<file path="src/rtl/alu_ctrl_pkg.sv">
// Shared opcode constants, scheduler state type and small decode helpers
// for the ALU request scheduler.
package alu_ctrl_pkg;

  localparam logic [3:0] OP_ADD  = 4'b0000;
  localparam logic [3:0] OP_SUB  = 4'b0001;
  localparam logic [3:0] OP_MUL  = 4'b0010;
  localparam logic [3:0] OP_AND  = 4'b0011;
  localparam logic [3:0] OP_OR   = 4'b0100;
  localparam logic [3:0] OP_XOR  = 4'b0101;
  localparam logic [3:0] OP_SHL  = 4'b0110;
  localparam logic [3:0] OP_SHR  = 4'b0111;
  localparam logic [3:0] OP_MAC  = 4'b1000;
  localparam logic [3:0] OP_DIV  = 4'b1001;
  localparam logic [3:0] OP_MOD  = 4'b1010;
  localparam logic [3:0] OP_CMP  = 4'b1011;
  localparam logic [3:0] OP_NOT  = 4'b1100;
  localparam logic [3:0] OP_RELU = 4'b1101;
  localparam logic [3:0] OP_TANH = 4'b1110;

  typedef enum logic [2:0] {
    IDLE,
    EXEC,
    MAC_CLR,
    MAC_RUN,
    MAC_DRAIN,
    RESP
  } state_t;

  function automatic logic is_mac(input logic [3:0] op);
    return op == OP_MAC;
  endfunction

endpackage

</file>
<file path="src/rtl/rr_arbiter2.sv">
// Two-way round-robin grant; the pointer moves away from the requester just
// served when its response completes, and favours req0 out of reset.
module rr_arbiter2 (
  input  logic       clk,
  input  logic       rst_n,
  input  logic [1:0] req,
  input  logic       update,
  input  logic       served,
  output logic       grant
);

  logic ptr;

  // Favoured requester wins unless it is idle and the other one is asking.
  always_comb begin
    grant = ptr;
    if (!req[ptr] && req[!ptr]) grant = !ptr;
  end

  always_ff @(posedge clk or negedge rst_n) begin
    if (!rst_n) begin
      ptr <= 1'b0;
    end else if (update) begin
      ptr <= !served;
    end
  end

endmodule

</file>
<file path="src/rtl/alu_req_scheduler.sv">
// Shares one ALU between two requesters: single ops respond 2 cycles after accept,
// MAC bursts lock the grant until their response; resp_* holds until resp_ready.
module alu_req_scheduler
  import alu_ctrl_pkg::*;
#(
  parameter int WIDTH = 8
) (
  input  logic               clk,
  input  logic               rst_n,
  input  logic               req0_valid,
  output logic               req0_ready,
  input  logic [3:0]         req0_opcode,
  input  logic [WIDTH-1:0]   req0_a,
  input  logic [WIDTH-1:0]   req0_b,
  input  logic               req0_last,
  input  logic               req1_valid,
  output logic               req1_ready,
  input  logic [3:0]         req1_opcode,
  input  logic [WIDTH-1:0]   req1_a,
  input  logic [WIDTH-1:0]   req1_b,
  input  logic               req1_last,
  output logic [WIDTH-1:0]   alu_a,
  output logic [WIDTH-1:0]   alu_b,
  output logic [3:0]         alu_opcode,
  output logic               alu_enable,
  output logic               alu_mac_clr,
  input  logic [2*WIDTH-1:0] alu_result,
  input  logic               alu_carry,
  input  logic               alu_borrow,
  input  logic               alu_zero,
  output logic               resp_valid,
  input  logic               resp_ready,
  output logic               resp_id,
  output logic [2*WIDTH-1:0] resp_result,
  output logic               resp_carry,
  output logic               resp_borrow,
  output logic               resp_zero,
  output logic               busy
);

  state_t state, state_nxt;

  logic             grant, sel, rdy, accept, resp_fire;
  logic             id_q;
  logic [3:0]       op_q;
  logic [WIDTH-1:0] a_q, b_q;
  logic             beat_vld, beat_last, last_acc;

  logic             in_valid, in_last;
  logic [3:0]       in_op;
  logic [WIDTH-1:0] in_a, in_b;

  rr_arbiter2 u_arb (
    .clk    (clk),
    .rst_n  (rst_n),
    .req    ({req1_valid, req0_valid}),
    .update (resp_fire),
    .served (id_q),
    .grant  (grant)
  );

  // Outside IDLE the locked requester is the only one that can be looked at.
  assign sel      = (state == IDLE) ? grant : id_q;
  assign in_valid = sel ? req1_valid  : req0_valid;
  assign in_op    = sel ? req1_opcode : req0_opcode;
  assign in_a     = sel ? req1_a      : req0_a;
  assign in_b     = sel ? req1_b      : req0_b;
  assign in_last  = sel ? req1_last   : req0_last;

  assign req0_ready = rdy && !sel;
  assign req1_ready = rdy && sel;
  assign accept     = rdy && in_valid;
  assign resp_valid = (state == RESP);
  assign resp_fire  = resp_valid && resp_ready;
  assign busy       = (state != IDLE);
  assign alu_a      = a_q;
  assign alu_b      = b_q;
  assign alu_opcode = op_q;

  always_comb begin
    state_nxt   = state;
    rdy         = 1'b0;
    alu_enable  = 1'b0;
    alu_mac_clr = 1'b0;
    case (state)
      IDLE: begin
        rdy = 1'b1;
        if (accept) state_nxt = is_mac(in_op) ? MAC_CLR : EXEC;
      end
      EXEC:    state_nxt = RESP;
      MAC_CLR: begin
        alu_mac_clr = 1'b1;
        state_nxt   = MAC_RUN;
      end
      MAC_RUN: begin
        rdy        = !last_acc;
        alu_enable = beat_vld;
        if (beat_vld && beat_last) state_nxt = MAC_DRAIN;
      end
      MAC_DRAIN: state_nxt = RESP;
      RESP:      if (resp_ready) state_nxt = IDLE;
      default:   state_nxt = IDLE;
    endcase
  end

  always_ff @(posedge clk or negedge rst_n) begin
    if (!rst_n) begin
      state <= IDLE;
    end else begin
      state <= state_nxt;
    end
  end

  always_ff @(posedge clk or negedge rst_n) begin
    if (!rst_n) begin
      id_q        <= 1'b0;
      op_q        <= '0;
      a_q         <= '0;
      b_q         <= '0;
      beat_vld    <= 1'b0;
      beat_last   <= 1'b0;
      last_acc    <= 1'b0;
      resp_id     <= 1'b0;
      resp_result <= '0;
      resp_carry  <= 1'b0;
      resp_borrow <= 1'b0;
      resp_zero   <= 1'b0;
    end else begin
      if (accept) begin
        a_q       <= in_a;
        b_q       <= in_b;
        beat_last <= in_last;
        last_acc  <= in_last;
        // Later burst beats keep the MAC opcode latched by the first beat.
        if (state == IDLE) begin
          id_q     <= sel;
          op_q     <= in_op;
          beat_vld <= is_mac(in_op);
        end else begin
          beat_vld <= 1'b1;
        end
      end else if (state == MAC_RUN) begin
        beat_vld <= 1'b0;
      end
      if (state == EXEC || state == MAC_DRAIN) begin
        resp_id     <= id_q;
        resp_result <= alu_result;
        resp_carry  <= alu_carry;
        resp_borrow <= alu_borrow;
        resp_zero   <= alu_zero;
      end
    end
  end

endmodule
</file>
<file path="config.mk">
export PLATFORM = ihp-sg13g2
export DESIGN_NAME = alu_req_scheduler
export DESIGN_NICKNAME = d
export VERILOG_FILES = /design/src/rtl/alu_ctrl_pkg.sv /design/src/rtl/rr_arbiter2.sv /design/src/rtl/alu_req_scheduler.sv
export SDC_FILE = /design/constraint.sdc
export NUM_CORES = 1
export LEC_CHECK = 0
export BUFFER_PORTS_ARGS = -buffer_cell sg13g2_buf_1
export CAP_MARGIN = 10
export CORE_MARGIN = 35
export CORE_UTILIZATION = 30
export CTS_BUF_LIST = sg13g2_buf_16
export CTS_CLUSTER_DIAMETER = 40
export DETAILED_ROUTE_END_ITERATION = 6
export HOLD_SLACK_MARGIN = 0.08
export PLACE_DENSITY = 0.54
export SETUP_SLACK_MARGIN = 0.1
export SLEW_MARGIN = 10
export SYNTH_ARGS = -nofsm -noshare
export SYNTH_HDL_FRONTEND = slang
export SYNTH_SLANG_ARGS = --single-unit
export TNS_END_PERCENT = 10
</file>
<file path="constraint.sdc">
create_clock -name clk -period 1.6 [get_ports clk]
set_input_delay 0.24 -clock clk [delete_from_list [all_inputs] [get_ports clk]]
set_output_delay 0.24 -clock clk [all_outputs]
set_load 0.005 [all_outputs]
</file>
<file path="ihp-sg13g2_excerpts/config.mk">
# Some lines of ihp-sg13g2/config.mk
# The design's config.mk overrides what is set with ?=.
export DONT_USE_CELLS += \
sg13g2_lgcp_1 \
sg13g2_sighold \
sg13g2_slgcp_1 \
sg13g2_dfrbp_2
export CORE_MARGIN ?= 17.5
export PLACE_DENSITY ?= 0.65
export MIN_ROUTING_LAYER    ?= Metal2
export MAX_ROUTING_LAYER    ?= Metal5
</file>
<file path="ihp-sg13g2_excerpts/tech.lef">
# Some lines of ihp-sg13g2/lef/sg13g2_tech.lef
LAYER Metal1
  TYPE ROUTING ;
  DIRECTION HORIZONTAL ;
  PITCH 0.42 ;
  WIDTH 0.16 ;
END Metal1
LAYER Metal2
  TYPE ROUTING ;
  DIRECTION VERTICAL ;
  PITCH 0.48 ;
  WIDTH 0.20 ;
END Metal2
LAYER Metal3
  TYPE ROUTING ;
  DIRECTION HORIZONTAL ;
  PITCH 0.42 ;
  WIDTH 0.20 ;
END Metal3
LAYER Metal4
  TYPE ROUTING ;
  DIRECTION VERTICAL ;
  PITCH 0.48 ;
  WIDTH 0.20 ;
END Metal4
LAYER Metal5
  TYPE ROUTING ;
  DIRECTION HORIZONTAL ;
  PITCH 0.42 ;
  WIDTH 0.20 ;
END Metal5
# Some lines of ihp-sg13g2/lef/sg13g2_stdcell.lef
SITE CoreSite
  CLASS CORE ;
  SIZE 0.48 BY 3.78 ;
END CoreSite
</file>
<file path="ihp-sg13g2_excerpts/setRC.tcl">
# Some lines of ihp-sg13g2/setRC.tcl
# kohm/um and pF/um, for estimates until the routed wires are extracted.
set_layer_rc -layer Metal2 -resistance 2.53519E-03 -capacitance 1.69121E-04
set_layer_rc -layer Metal3 -resistance 1.54329E-03 -capacitance 1.82832E-04
set_layer_rc -layer Metal4 -resistance 6.31424E-04 -capacitance 1.66454E-04
set_layer_rc -layer Metal5 -resistance 6.84051E-04 -capacitance 8.57431E-05
set_wire_rc -signal -resistance 2.07259E-03 -capacitance 1.73072E-04
set_wire_rc -clock -resistance 2.48603E-03 -capacitance 1.44812E-04
</file>
<file path="ihp-sg13g2_excerpts/cells.lib">
/* Parts of the Liberty data used for synthesis and timing (excerpt, values as in the source). It
   holds, for a selection of cell families, the type with the most total area after synthesis of run
   1. Some cells of the worst setup path after synthesis of run 1 are included. Some of that path's
   arcs have their delay table, with only the index points near the path's slews and loads. Other
   cells, attributes and tables are omitted. */
/* ihp-sg13g2/lib/sg13g2_stdcell_typ_1p20V_25C.lib */
library (sg13g2_stdcell_typ_1p20V_25C) {
  delay_model : table_lookup;
  capacitive_load_unit (1,pf);
  leakage_power_unit : "1pW";
  time_unit : "1ns";
  voltage_unit : "1V";
  nom_temperature : 25;
  nom_voltage : 1.2;
  operating_conditions (sg13g2_stdcell_typ_1p20V_25C) {
    process : 1;
    temperature : 25;
    voltage : 1.2;
  }
  lu_table_template (TIMING_DELAY_7x7ds1) {
    variable_1 : input_net_transition;
    variable_2 : total_output_net_capacitance;
  }
  cell (sg13g2_and2_1) {
    area : 9.072;
    pin (X) {
      direction : "output";
      function : "(A*B)";
      timing () {
        related_pin : "B";
        timing_sense : positive_unate;
        timing_type : combinational;
        cell_fall (TIMING_DELAY_7x7ds1) {
          index_1 ("0.0186, 0.0966, 0.174");
          index_2 ("0.001, 0.0234");
          values ( \
            "0.0614448, 0.117965", \
            "0.0973659, 0.155017", \
            "0.120862, 0.179861" \
          );
        }
      }
    }
    pin (A) {
      direction : "input";
      capacitance : 0.00254256;
    }
    pin (B) {
      direction : "input";
      capacitance : 0.00253612;
    }
  }
  cell (sg13g2_buf_16) {
    area : 45.36;
    pin (X) {
      direction : "output";
      function : "A";
      timing () {
        related_pin : "A";
        timing_sense : positive_unate;
        timing_type : combinational;
        cell_fall (TIMING_DELAY_7x7ds1) {
          index_1 ("0.0186, 0.0966, 0.174");
          index_2 ("0.001, 0.3744");
          values ( \
            "0.0631229, 0.12956", \
            "0.100157, 0.167888", \
            "0.124746, 0.194519" \
          );
        }
      }
    }
    pin (A) {
      direction : "input";
      capacitance : 0.0170499;
    }
  }
  cell (sg13g2_dfrbpq_1) {
    area : 48.9888;
    cell_leakage_power : 510.516;
    pin (Q) {
      direction : "output";
      function : "IQ";
      timing () {
        related_pin : "CLK";
        timing_sense : non_unate;
        timing_type : rising_edge;
        cell_fall (TIMING_DELAY_7x7ds1) {
          index_1 ("0.0186, 0.0966");
          index_2 ("0.001, 0.0234");
          values ( \
            "0.154285, 0.209118", \
            "0.191894, 0.246853" \
          );
        }
      }
    }
    pin (CLK) {
      direction : "input";
      capacitance : 0.00276968;
    }
    pin (D) {
      direction : "input";
      capacitance : 0.00141962;
    }
    pin (RESET_B) {
      direction : "input";
      capacitance : 0.00508666;
    }
    ff (IQ,IQN) {
      clear : "RESET_B'";
      clocked_on : "CLK";
      next_state : "D";
    }
  }
  cell (sg13g2_mux2_1) {
    area : 18.144;
    cell_leakage_power : 246.339;
    pin (X) {
      direction : "output";
      function : "(!S*A0)+(S*A1)";
    }
    pin (A0) {
      direction : "input";
      capacitance : 0.00278055;
    }
    pin (A1) {
      direction : "input";
      capacitance : 0.00288461;
    }
    pin (S) {
      direction : "input";
      capacitance : 0.00505031;
    }
  }
  cell (sg13g2_nor2_1) {
    area : 7.2576;
    cell_leakage_power : 82.9235;
    pin (Y) {
      direction : "output";
      function : "!(A+B)";
    }
    pin (A) {
      direction : "input";
      capacitance : 0.00304068;
    }
    pin (B) {
      direction : "input";
      capacitance : 0.00291906;
    }
  }
  cell (sg13g2_nor3_2) {
    area : 16.3296;
    pin (Y) {
      direction : "output";
      function : "!(A+B+C)";
      timing () {
        related_pin : "C";
        timing_sense : negative_unate;
        timing_type : combinational;
        cell_rise (TIMING_DELAY_7x7ds1) {
          index_1 ("0.0186, 0.0966, 0.174");
          index_2 ("0.001, 0.0468, 0.078");
          values ( \
            "0.0462979, 0.253526, 0.390759", \
            "0.0695274, 0.282839, 0.420789", \
            "0.0837911, 0.313448, 0.451341" \
          );
        }
      }
    }
    pin (A) {
      direction : "input";
      capacitance : 0.00575969;
    }
    pin (B) {
      direction : "input";
      capacitance : 0.0057518;
    }
    pin (C) {
      direction : "input";
      capacitance : 0.00557185;
    }
  }
  cell (sg13g2_o21ai_1) {
    area : 9.072;
    pin (Y) {
      direction : "output";
      function : "!((A1+A2)*B1)";
      timing () {
        related_pin : "A2";
        timing_sense : negative_unate;
        timing_type : combinational;
        cell_fall (TIMING_DELAY_7x7ds1) {
          index_1 ("0.174, 0.3294");
          index_2 ("0.001, 0.0234, 0.039");
          values ( \
            "0.0752713, 0.197652, 0.26575", \
            "0.0903018, 0.244209, 0.320506" \
          );
        }
      }
    }
    pin (A1) {
      direction : "input";
      capacitance : 0.00337155;
    }
    pin (A2) {
      direction : "input";
      capacitance : 0.0033406;
    }
    pin (B1) {
      direction : "input";
      capacitance : 0.00320963;
    }
  }
}
</file>
### Word level (Yosys, flattened, before mapping)

Index checks and enable logic that the tools add are counted.

* magnitude comparators: 2
* eq/ne operators: 9
* mux-type cells: 22
* reductions and logical operators: 18

Operators by type and width (number)
* 8-bit 2-to-1 mux: 2
* 3-bit case mux with 5 select lines: 1
* 1-bit 2-to-1 mux: 13
* 3-bit 2-to-1 mux: 3
* 3-bit by 2-bit equality test with 1-bit output, second input constant: 2
* 3-bit equality test, second input constant: 2
* 1-bit logical AND: 6
* 1-bit zero test: 5
* 4-bit equality test, second input constant: 1
* 1-bit by 2-bit less-than comparator with 1-bit output, second input constant: 2
* 4-bit 2-to-1 mux: 1
* 2-bit inequality test, second input constant: 2
* 3-bit by 1-bit equality test with 1-bit output, second input constant: 1
* 3-bit zero test: 1
* 3-bit AND reduction: 1
* 3-bit nonzero test: 1
* 2-bit 2-to-1 mux: 1
* 2-bit by 1-bit inequality test with 1-bit output, second input constant: 1
* 1-bit case mux with 2 select lines: 1
* 2-bit AND reduction: 1
* 2-bit nonzero test: 1
* 2-bit OR reduction: 1
* 1-bit logical OR: 1

* register bits after elaboration: 47
* input bits: 66
* output and inout bits: 46
* logic and storage cells: 64

### Logic depth before layout (Yosys ltp)

Gate-level depths: netlist of run 1.

* depth after elaboration: 11
* depth in mapped cells: 8
* gate-level depth less buffers: 5

### By module

Synthesis of run 1 repeated with hierarchy kept, for this count alone.

* cell total of the unflattened synthesis: 174
* area total of the unflattened synthesis: 4198.4 µm²

By module, submodules not included
* alu_req_scheduler: instances 1, cells each 168, area each 4095.0 µm², sequential area each 2253.5 µm²
* rr_arbiter2: instances 1, cells each 6, area each 103.4 µm², sequential area each 49.0 µm²

### Worst setup path after synthesis of run 1

No wires, ideal clock.

* path kind: flip-flop to flip-flop
* start point: register state[2]
* end point: register beat_last
* library setup time: 0.122 ns
* data arrival time: 1.214 ns
* data required time: 1.478 ns
* path slack: 0.264 ns
* stages on the path, launching flop included: 8
* buffers on the path: 2
* period minus slack after synthesis: 1.336 ns
* cells stage by stage: dfrbpq_1 buf_16 nor3_2 o21ai_1 and2_1 nor3_2 buf_8 mux2_1

* longest elaborated chain between the ends: 4

RTL lines
* start: declaration: RTL line alu_req_scheduler.sv:41 `state_t state, state_nxt;`
* start signal: assignment: RTL line alu_req_scheduler.sv:110 `state <= state_nxt;`
* 3-bit zero test: RTL line alu_req_scheduler.sv:63, alu_req_scheduler.sv:85
* 1-bit 2-to-1 mux: RTL line alu_req_scheduler.sv:63 `assign sel = (state == IDLE) ? grant : id_q;`
* 1-bit 2-to-1 mux: RTL line alu_req_scheduler.sv:64 `assign in_valid = sel ? req1_valid : req0_valid;`
* 1-bit logical AND: RTL line alu_req_scheduler.sv:72 `assign accept = rdy && in_valid;`
* end signal: assignment: RTL line alu_req_scheduler.sv:132 `beat_last <= in_last;`
* end: declaration: RTL line alu_req_scheduler.sv:47 `logic beat_vld, beat_last, last_acc;`

Several ways; a longest one is shown, not always the timed one.
A chain may end at the register's enable or synchronous reset.

### Worst setup path in the final report of run 1

* start point: register state[1]
* end point: output req1_ready

* longest elaborated chain between the ends: 3

RTL lines
* 3-bit by 2-bit equality test with 1-bit output / 3-bit zero test (equally long branches): RTL line alu_req_scheduler.sv:85, alu_req_scheduler.sv:63
* 1-bit case mux with 2 select lines / 1-bit 2-to-1 mux (equally long branches): RTL line alu_req_scheduler.sv:85, alu_req_scheduler.sv:63
* 1-bit logical AND *: RTL line alu_req_scheduler.sv:71 `assign req1_ready = rdy && sel;`
* end: declaration: RTL line alu_req_scheduler.sv:17 `output logic req1_ready,`

Every way passes the cells marked *; elsewhere a longest branch is shown, timed or not.

### Use of the excerpt's cells after synthesis of run 1

Cells by type
* dfrbpq_1: number 47, total area 2302.5 µm²
* mux2_1: number 56, total area 1016.1 µm²
* nor2_1: number 9, total area 65.3 µm²
* buf_16: number 1, total area 45.4 µm²
* nor3_2: number 2, total area 32.7 µm²
* o21ai_1: number 3, total area 27.2 µm²
* and2_1: number 2, total area 18.1 µm²
* types not in the excerpt (20): number 54, total area 605.9 µm²
* all cells: number 174, total area 4113.1 µm²

### Cell delays on the worst setup path before layout of run 1

No wires, ideal clock.

* path kind: flip-flop to flip-flop
* clock arrival at the launching flip-flop: 0.0000 ns

Arc by arc
* dfrbpq_1: pins CLK to Q, transitions rise to fall, input transition 0.0000 ns, fanout 1, load capacitance 0.0168 pF, cell delay 0.1839 ns, output arrival 0.1839 ns
* buf_16: pins A to X, transitions fall to fall, input transition 0.0597 ns, fanout 9, load capacitance 0.0313 pF, cell delay 0.0881 ns, output arrival 0.2720 ns
* nor3_2: pins A to Y, transitions fall to rise, input transition 0.0232 ns, fanout 9, load capacitance 0.0276 pF, cell delay 0.1905 ns, output arrival 0.4624 ns
* o21ai_1: pins A2 to Y, transitions rise to fall, input transition 0.2069 ns, fanout 1, load capacitance 0.0025 pF, cell delay 0.0870 ns, output arrival 0.5494 ns
* and2_1: pins B to X, transitions fall to fall, input transition 0.0492 ns, fanout 2, load capacitance 0.0077 pF, cell delay 0.0926 ns, output arrival 0.6420 ns
* nor3_2: pins C to Y, transitions fall to rise, input transition 0.0355 ns, fanout 8, load capacitance 0.0443 pF, cell delay 0.2486 ns, output arrival 0.8906 ns
* buf_8: pins A to X, transitions rise to rise, input transition 0.3070 ns, fanout 10, load capacitance 0.0510 pF, cell delay 0.1701 ns, output arrival 1.0608 ns
* mux2_1: pins S to X, transitions rise to fall, input transition 0.0502 ns, fanout 1, load capacitance 0.0014 pF, cell delay 0.1534 ns, output arrival 1.2142 ns

* data arrival time: 1.2142 ns
* data required time: 1.4782 ns
* path slack: 0.2641 ns

==> results.md, run 1 <==
- Outcome: completed
- WL per Instance: 33.7 um
- Reg2reg path depth: 6
- Final Non-Filler Cells: 307
- Min-delay src: alu_result[15]
- Hold Path Sink: resp_result[15]$_DFFE_PN0P_
- Initial antenna violation count: 0
- Post-Synthesis Cells: 174
- Flops & latches, synth: 47
- CTS root buffer: buf_16
- Crit path max-delay family: simple AND/OR/NAND/NOR gates
- DRT Pass-1 Iters: 4
- Clock Skews: 0.00143 ns
- Skew-Pair Late Insertion Delay: 0.16 ns
- Setup violators final: 0
- Slew Limit Headroom: 0.905
- Clock slew at reported path FFs: 0.02 ns
- Max Fanout on Critical Path: 8
- Hold Path Stages: 2
- VDD IR-drop max: 0.00727 V
- IO Pins: 112
- DP HPWL: 8930 um
- TritonCTS Sinks: 47
- Worst Tran Pin Value: 0.239 ns
- CP Capture Type: output port
- Metal3 wire length: 5460 um
- Sequential share of the synthesized area: 0.560
- WS Path Type: flop to output port
- Max Cap Viol: 0
- Port bufs: 111
- Area Growth Syn to Fin: 31.5%
- Yosys top cell area share: 0.560
- Synth Area per Inst: 23.6 um^2
- CP Data Arrival Time: 1.11 ns
- Worst Path Required: 1.36 ns
- Slowest stage delay, CP: 0.24 ns
- # Post-CTS Setup Buffers: 0
- Chip height: 187 um
- Startpoint type of the worst setup path: flop
- Total chip power: 5510 uW
- Vias/cell: 5.34
- Core ar.: 0.0132 mm^2
- Longest Clk Path Bufs: 2
- Via count: 1640
- Post-route minimum period: 1.35 ns
- Hold buffers post-CTS: 0
- Lkg Pwr: 0.524 uW
- RSZ-0062 raised after global routing: no
- Period utilization: 0.845
- Capturing point of the worst reg2reg path: alu_b[0]$_DFFE_PN0P_
- Slew Limit Fails: 0
- Post-Syn Nets: 240
- Worst min path class: input port to flop
- # resized after CTS: 0
- Largest net degree at the start of global routing: 9
- Worst r2r src: state[1]$_DFFE_PN0P_
- Pwr/cell area: 1020 mW/mm^2
- Ys Warns: 1
- Commonest non-fill, non-tap cell in the layout: buf_1
- Cell Area, Synth: 0.00411 mm^2
- Routed Antenna Nets: 0
- Starting DRT DRC Count: 74
- Worst path bufs/invs: 2
- CP Cell Sequence: nor3_2 -> nor2_1 -> a21oi_2 -> buf_8 -> nor2b_1 -> buf_1
- Yosys top cell by area: dfrbpq_1
- Setup total negative slack: 0 ns
- CP max stage cell: dfrbpq_1
- Most frequent cells in the layout: 121 x buf_1, 56 x mux2_1, 47 x dfrbpq_1
- DP Cell Count: 297
- Metal4 wire length: 110 um
- Synth top area cells: dfrbpq_1 56%, mux2_1 25%, mux2_2 3.4%
- First-pass GRT wire length: 14600 um
- Die area: 0.0350 mm^2
- Core Rows: 30
- TritonCTS Buffers: 9
- Max-fanout violation count: 0
- H-tree levels: 3
- Starting Density: 0.311
- Vias in the first global route: 1905
- # diodes: 0
- Overflow after GRT: 0
- DRC Markers: 0
- Worst reg2reg setup slack: 0.27 ns
- Synth cell types: 27
- Gr usage total: 0.0406
- Final Hold Viols: 0
- CTS tree: done
- Layout cell share with drive strength beyond 1: 0.0945
- Dpl cell area: 0.00499 mm^2
- Hold WS: 0.268 ns
- N_taps: 0
- Die Wd: 187 um
- Post-Route WL: 10300 um
- Metal2 Routed Length: 4760 um
- Final #Nets: 374
- Peak Freq: 0.740 GHz
- Placer Congestion: 0.552
- Final instance area: 0.00541 mm^2
[registers in the layout, summed over array words and instances, names as in the netlist]
name and cells:
resp_result 16, alu_a 8, alu_b 8, alu_opcode 4
state 3, beat_last 1, beat_vld 1, id_q 1
resp_borrow 1, resp_carry 1, resp_id 1, resp_zero 1
u_arb.ptr 1
[per-layer routing]
metal / GRT usage / share of wire / up-vias
Metal1: - / - / 923
Metal2: 0.0868 / 0.46 / 704
Metal3: 0.0764 / 0.53 / 13
Metal4: 0 / 0.011 / 0
Metal5: 0 / 0 / -
[stage by stage]
step / setup slack [ns] / util
floorplan: 0.264 / -
finish: 0.248 / 0.409
global route: 0.130 / 0.409
detailed placement: 0.235 / 0.377
global placement: 0.240 / 0.377
CTS: 0.147 / 0.408
[how the worst max path moves through the flow]
stage	start	depth (start not counted)	to	slack (ns)
after floorplan	state[2]$_DFFE_PN0P_	7	beat_last$_DFFE_PN0P_	0.26
after global placement	state[1]$_DFFE_PN0P_	6	alu_b[0]$_DFFE_PN0P_	0.24
after detailed placement	req1_valid	8	alu_a[5]$_DFFE_PN0P_	0.23
after CTS	state[1]$_DFFE_PN0P_	6	req1_ready	0.15
after global routing	state[1]$_DFFE_PN0P_	6	alu_b[1]$_DFFE_PN0P_	0.13
final	state[1]$_DFFE_PN0P_	6	req1_ready	0.25
[cell families after synthesis]
logic type / share of synthesized area
AND/OR/NAND/NOR: 0.0807
XOR/XNOR: 0.00353
multiplexers: 0.281
AO/OA/AOI/OAI: 0.0322
flip-flops: 0.560
buffers and inverters: 0.0428
[layout make-up]
type                            instances  area [um^2]
Fill cell                             820         7820
Timing Repair Buffer                  131         1020
Multi-Input combinational cell        113         1640
Inverter                                6         32.7
Clock inverter                          1         5.44
Sequential cell                        47         2300
Clock buffer                            9          408
[Yosys cell counts]
cell type  instances
a21o_1             1
a22oi_1            3
nand3b_1           1
nand2_1            6
xnor2_1            1
mux2_1            56
a21oi_1            5
a221oi_1           1
nor4_1             2
mux2_2             7
or3_1              1
nor2b_1            3
or2_1              1
buf_4              2
nor3_1             4
nor3_2             2
nand2b_1           2
nand3_1            1
dfrbpq_1          47
and3_1             2
nor2_1             9
buf_8              2
buf_1              3
inv_1              6
and2_1             2
o21ai_1            3
buf_16             1
[report_power, final]
| part | switching (uW) | total (uW) | internal [uW] |
|---|---|---|---|
| Combinational | 676 | 1760 | 1080 |
| Sequential | 182 | 2590 | 2410 |
| Clock | 341 | 1160 | 818 |
| Total | 1200 | 5510 | 4310 |
[worst reg2reg max path: stages, from the launching register on]
cell and delay, ns:
dfrbpq_1 0.24, nor3_2 0.20, o21ai_1 0.09, and2_1 0.10, nor3_2 0.20, buf_2 0.19, mux2_2 0.19
Note: power is estimated with default switching activity, not from simulation.
==> inputs of run 2 (changes only) <==
ABC_AREA = 1   (was not set)
PLACE_DENSITY = 0.55   (was 0.54)
clock period = 1.3 ns   (was 1.6 ns; I/O delays follow)
==> results.md, run 2 <==
- Clock share of power: 0.201 (-0.010)
- Core Util, Final: 0.454 (+0.0451)
- TritonCTS Buffers: 9 (unchanged)
- Worst Tran Pin Value: 0.233 ns (-0.00633 ns)
- Layout cell share with drive strength beyond 1: 0.143 (+0.0484)
- Worst r2r src: state[2]$_DFFE_PN0P_
- Post-Syn Nets: 284 (+18%)
- Via count: 1919 (+17%)
- CP Data Arrival Time: 1.32 ns (+0.21 ns)
- Gate power share: 0.364 (+0.045)
- Ys Warns: 1 (unchanged)
- DP HPWL: 9570 um (+7.1%)
- Vias/cell: 4.98 (-6.7%)
- Most frequent cells in the layout: 140 x buf_1, 45 x dfrbpq_1, 23 x mux2_1
- Skew-Pair Late Insertion Delay: 0.16 ns (about the same)
- Post-route minimum period: 1.28 ns
- Pwr/cell area: 1280 mW/mm^2 (+25%)
- Commonest cells post-synth: 47 x dfrbpq_1, 24 x nor2_1, 23 x mux2_1, 23 x nand2_1, 22 x o21ai_1
- Routed Antenna Nets: 0 (unchanged)
- Core ar.: 0.0126 mm^2 (-4.9%)
- CP max stage cell: dfrbpq_2
- Setup violators final: 0 (unchanged)
- Period utilization: 0.986
- CTS root buffer: buf_16
- Commonest non-fill, non-tap cell in the layout: buf_1
- Sequential share of the synthesized area: 0.579 (+0.0194)
- Slew Limit Fails: 0 (unchanged)
- Slew Limit Headroom: 0.907 (+0.00252)
- Grt Metal4 use: 0 (unchanged)
- Count leader, synth: dfrbpq_1
- Gr usage total: 0.0444 (+0.00377)
- Metal3 usage in global routing: 0.0742 (-0.00228)
- Lkg Pwr: 0.461 uW (-12%)
- Startpoint type of the worst setup path: flop
- Setup total negative slack: 0 ns (unchanged)
- RSZ-0062 raised after global routing: yes
- Yosys top cell area share: 0.579 (+0.0194)
- Starting Density: 0.316 (+0.00514)
- Initial antenna violation count: 0 (unchanged)
- First-pass GRT wire length: 16100 um (+9.9%)
- Stages on worst setup path: 7 (+1)
- # fillers: 783 (-4.5%)
- Worst Setup EP: alu_opcode[2]$_DFFE_PN0P_
- Core Rows: 29 (-3.3%)
- Die area: 0.0343 mm^2 (-2.1%)
- Worst Path Required: 1.34 ns (-0.02 ns)
- Launch point of the worst path: state[2]$_DFFE_PN0P_
- CP Cell Sequence: nor3_2 -> nand3_1 -> nand2_2 -> nand3_1 -> nand2_2 -> nand2_2 -> mux2_1
- Global route hottest layer: Metal2
- Max-fanout violation count: 0 (unchanged)
- DRC Markers: 0 (unchanged)
- Reg2reg path depth: 7 (+1)
- Worst min path class: input port to flop
- VDD IR-drop max: 0.00969 V (+33%)
- Synth cell types: 19 (-30%)
- Total chip power: 7290 uW (+32%)
- Die Wd: 185 um (-1.1%)
- DRT Pass-1 Iters: 4 (unchanged)
- Worst reg2reg setup slack: 0.02 ns (-0.25 ns)
- Top FF cell, synth: dfrbpq_1
- Overflow after GRT: 0 (unchanged)
- Peak Freq: 0.780 GHz
- Max Cap Viol: 0 (unchanged)
- Max reg flops: 16 (unchanged)
- Post-Route WL: 11300 um (+9.3%)
- Post-route setup slack: 0.0186 ns (-0.229 ns)
- Crit path max-delay family: simple AND/OR/NAND/NOR gates
- Flop pwr share: 0.435 (-0.035)
- CTS tree: done
- Longest Clk Path Bufs: 2 (unchanged)
- WS Path Type: flop to flop
- Synth Area per Inst: 18.2 um^2 (-23%)
- Placer Congestion: 0.569 (+3.0%)
- Starting DRT DRC Count: 51 (-31%)
- Vias in the first global route: 2118 (+11%)
- # diodes: 0 (unchanged)
- Post-Synthesis Cells: 218 (+25%)
- H-tree levels: 3 (unchanged)
- IO Pins: 112 (unchanged)
- WL per Instance: 29.3 um (-13%)
- Port bufs: 111 (unchanged)
- Top cell by count, worst path: nand2_2
- Hold WS: 0.221 ns (-0.0470 ns)
- Synth top area cells: dfrbpq_1 58%, mux2_1 10%, o21ai_1 5.0%
- Top reg by flops: resp_result
- TritonCTS Sinks: 47 (unchanged)
- Outcome: completed
- Clock Skews: 0.00165 ns (+0.000218 ns)
- Area Growth Syn to Fin: 43.6%
- Pre-CTS setup slack: 0.0228 ns (-0.212 ns)
- Flops & latches, synth: 47 (unchanged)
- Yosys top cell by area: dfrbpq_1
- CP Capture Type: flop
- Net Switching: 1930 uW (+61%)
- Largest net degree at the start of global routing: 9 (unchanged)
- Max Fanout on Critical Path: 7 (-1)
- N_taps: 0 (unchanged)
- Cell Area, Synth: 0.00398 mm^2 (-3.4%)
- Clock slew at reported path FFs: 0.02 ns (about the same)
- Sw Share: 0.265 (+0.0471)
- Slowest stage delay, CP: 0.19 ns (-0.05 ns)
- Hold buffers post-CTS: 0 (unchanged)
- Capturing point of the worst reg2reg path: alu_opcode[2]$_DFFE_PN0P_
- Chip height: 185 um (-1.1%)
- Int Pwr: 5360 uW (+24%)
- Final Hold Viols: 0 (unchanged)
- Metal2 GRT Util: 0.107 (+0.0199)
- Final #Nets: 447 (+20%)
- Worst path bufs/invs: 0 (-2)
-- run 2: what timing repair did --
item	in CTS	in global routing
setup endpoints to repair	23	34
pin swaps	8	7
setup buffers	12	1
gates resized for setup	24	10
-- run 2: layout make-up --
type | count | area [um^2] | share of cell area
Inverter | 8 | 49.0 | 0.00858
Timing Repair Buffer | 162 | 1330 | 0.233
Clock inverter | 6 | 32.7 | 0.00572
Clock buffer | 9 | 408 | 0.0715
Sequential cell | 47 | 2310 | 0.404
Multi-Input combinational cell | 153 | 1580 | 0.277
-- run 2: cell families (layout without fill, tap and decap cells) --
kind of cell	Yosys count	after routing	synth area share
buffers and inverters	18	185	0.0361
AND/OR/NAND/NOR	88	88	0.184
flip-flops	47	47	0.579
AO/OA/AOI/OAI	42	42	0.0958
multiplexers	23	23	0.105
-- run 2: metal layers --
layer   up-vias  wire, um
Metal1     1098         -
Metal2      813      6220
Metal3        8      5050
Metal4        0        25
Metal5        -         0
-- run 2: power by group through the flow --
stage	registers [uW]	logic, uW	clock network [uW]
5_1_grt	3230	2980	1550
3_3_place_gp	3190	2320	0
3_5_place_dp	3200	2350	0
4_1_cts	3190	2660	1500
6_report	3170	2650	1470
2_1_floorplan	3180	1350	0
-- run 2: worst min path at each step --
stage,startpoint,to,slack (ns),cells past startpoint
global route,alu_result[3],resp_result[3]$_DFFE_PN0P_,0.20,2
detailed placement,alu_opcode[3]$_DFFE_PN0P_,alu_opcode[3]$_DFFE_PN0P_,0.28,2
floorplan,alu_opcode[3]$_DFFE_PN0P_,alu_opcode[3]$_DFFE_PN0P_,0.28,2
finish,alu_result[3],resp_result[3]$_DFFE_PN0P_,0.22,2
global placement,alu_opcode[3]$_DFFE_PN0P_,alu_opcode[3]$_DFFE_PN0P_,0.28,2
CTS,alu_borrow,resp_borrow$_DFFE_PN0P_,0.20,2
-- run 2: stage by stage --
| stage | instance area (um^2) | instances |
|---|---|---|
| finish | 5710 | 385 |
| global route | 5710 | 385 |
| CTS | 5660 | 384 |
| detailed placement | 5020 | 357 |
| global placement | 5020 | 357 |
| floorplan | 3980 | 218 |
==> inputs of run 3 (changes only) <==
CAP_MARGIN = 20   (was 10)
RECOVER_POWER = 50   (was not set)
==> results.md, run 3 (synthesis results as in run 2) <==
- TritonCTS Sinks: 47 (unchanged)
- Max-fanout violation count: 0 (unchanged)
- Commonest non-fill, non-tap cell in the layout: buf_1
- DP Cell Count: 357 (unchanged)
- Worst r2r src: state[2]$_DFFE_PN0P_
- TritonCTS Buffers: 9 (unchanged)
- Launch point of the worst path: state[2]$_DFFE_PN0P_
- Most frequent cells in the layout: 141 x buf_1, 45 x dfrbpq_1, 23 x mux2_1
- Outcome: completed
- Port bufs: 111 (unchanged)
- Gate power share: 0.363 (about the same)
- Period utilization: 0.986 (about the same)
- Max reg flops: 16 (unchanged)
- VDD IR-drop max: 0.00969 V (about the same)
- Min-delay src: alu_result[3]
- DP HPWL: 9570 um (unchanged)
- RSZ-0062 raised after global routing: yes
- DRC Markers: 0 (unchanged)
- Layout cell share with drive strength beyond 1: 0.140 (-0.00260)
- Sw Share: 0.265 (about the same)
- Clock Skews: 0.00165 ns (+0.0000000100 ns)
- Net Switching: 1930 uW (-0.14%)
- Peak Freq: 0.780 GHz (unchanged)
- Core ar.: 0.0126 mm^2 (unchanged)
- Startpoint type of the worst setup path: flop
- Vias in the first global route: 2118 (unchanged)
- N_taps: 0 (unchanged)
- Starting DRT DRC Count: 52 (+2.0%)
- Worst Tran Pin Value: 0.233 ns (-0.00000930 ns)
- Clock share of power: 0.201 (about the same)
- # diodes: 0 (unchanged)
- Setup violators final: 0 (unchanged)
- Placer Congestion: 0.569 (unchanged)
- Core Util, Final: 0.454 (about the same)
- CTS root buffer: buf_16
- Vias/cell: 4.99 (+0.21%)
- H-tree levels: 3 (unchanged)
- CTS tree: done
- Max Fanout on Critical Path: 7 (unchanged)
- Slew Limit Headroom: 0.907 (about the same)
- Post-Route WL: 11300 um (about the same)
- Hold WS: 0.221 ns (+0.0000310 ns)
- Worst Path Required: 1.34 ns (about the same)
- DRT Pass-1 Iters: 4 (unchanged)
- IO Pins: 112 (unchanged)
- Starting Density: 0.316 (unchanged)
- Die area: 0.0343 mm^2 (unchanged)
- First-pass GRT wire length: 16100 um (unchanged)
- Largest net degree at the start of global routing: 9 (unchanged)
- WS Path Type: flop to flop
- Top reg by flops: resp_result
- Hold buffers post-CTS: 0 (unchanged)
- Clock slew at reported path FFs: 0.02 ns (about the same)
- WL per Instance: 29.3 um (about the same)
- Lkg Pwr: 0.462 uW (about the same)
- Chip height: 185 um (unchanged)
- # fillers: 782 (-0.13%)
- CP Data Arrival Time: 1.32 ns (about the same)
- Skew-Pair Late Insertion Delay: 0.16 ns (about the same)
- Area Growth Syn to Fin: 43.5% (about the same)
- Final #Nets: 447 (unchanged)
- Flop pwr share: 0.435 (about the same)
- Overflow after GRT: 0 (unchanged)
- Initial antenna violation count: 0 (unchanged)
- Final Hold Viols: 0 (unchanged)
- CP Capture Type: flop
- Worst min path class: input port to flop
- Slew Limit Fails: 0 (unchanged)
- Int Pwr: 5360 uW (about the same)
- Gr usage total: 0.0444 (unchanged)
- Core Rows: 29 (unchanged)
- Via count: 1923 (+0.21%)
- Longest Clk Path Bufs: 2 (unchanged)
- Max Cap Viol: 0 (unchanged)
- Pwr/cell area: 1280 mW/mm^2 (about the same)
- Routed Antenna Nets: 0 (unchanged)
- Post-route minimum period: 1.28 ns (-0.000000400 ns)
- Die Wd: 185 um (unchanged)
- Final Non-Filler Cells: 385 (unchanged)
[run 3: final timing paths]
kind,to,slack [ns],depth (start not counted)
setup / recovery,alu_opcode[2]$_DFFE_PN0P_,0.02,7
hold reg to reg,alu_b[7]$_DFFE_PN0P_,0.30,2
setup reg to reg,alu_opcode[2]$_DFFE_PN0P_,0.02,7
hold / removal,resp_result[3]$_DFFE_PN0P_,0.22,2
max in group asynchronous,resp_result[4]$_DFFE_PN0P_,0.55,3
min in group asynchronous,id_q$_DFFE_PN0P_,0.41,2
[run 3: through the flow]
step | TNS [ns] | total power [uW] | worst slack [ns] | cell area (um^2)
6_report | 0 | 7290 | 0.0186 | 5710
5_1_grt | -0.644 | 7760 | -0.0511 | 5710
4_1_cts | 0 | 7340 | 0.0632 | 5660
3_5_place_dp | 0 | 5550 | 0.0228 | 5020
3_3_place_gp | 0 | 5510 | 0.0345 | 5020
2_1_floorplan | 0 | 4530 | 0.0478 | 3980
[run 3: power by group through the flow]
| stage | registers [uW] | logic, uW | clock network, uW |
|---|---|---|---|
| 6_report | 3170 | 2650 | 1470 |
| 5_1_grt | 3230 | 2980 | 1550 |
| 4_1_cts | 3190 | 2660 | 1500 |
| 3_5_place_dp | 3200 | 2350 | 0 |
| 3_3_place_gp | 3190 | 2320 | 0 |
| 2_1_floorplan | 3180 | 1350 | 0 |
[run 3: worst max-delay path, cell delays in order (launching register included)]
cell	delay, ns
dfrbpq_2	0.19
nor3_2	0.17
nand3_1	0.17
nand2_2	0.11
nand3_1	0.14
nand2_2	0.08
nand2_2	0.14
mux2_1	0.17
[run 3: repair_timing]
| action | CTS | global route |
|---|---|---|
| resized for setup | 24 | 10 |
| setup endpoints to repair | 23 | 34 |
| setup buffers | 12 | 1 |
| pin swaps | 8 | 7 |
[run 3: final cells by class]
cell class                      instances  area (um^2)  area share
Sequential cell                        47         2310       0.404
Multi-Input combinational cell        153         1580       0.277
Timing Repair Buffer                  162         1330       0.233
Clock buffer                            9          408      0.0715
Inverter                                8         49.0     0.00859
Clock inverter                          6         32.7     0.00572
[run 3: layer usage]
| layer | global-route usage | up-vias | wire (um) |
|---|---|---|---|
| Metal5 | 0 | - | 0 |
| Metal1 | - | 1099 | - |
| Metal2 | 0.107 | 816 | 6210 |
| Metal4 | 0 | 0 | 25 |
| Metal3 | 0.0742 | 8 | 5050 |
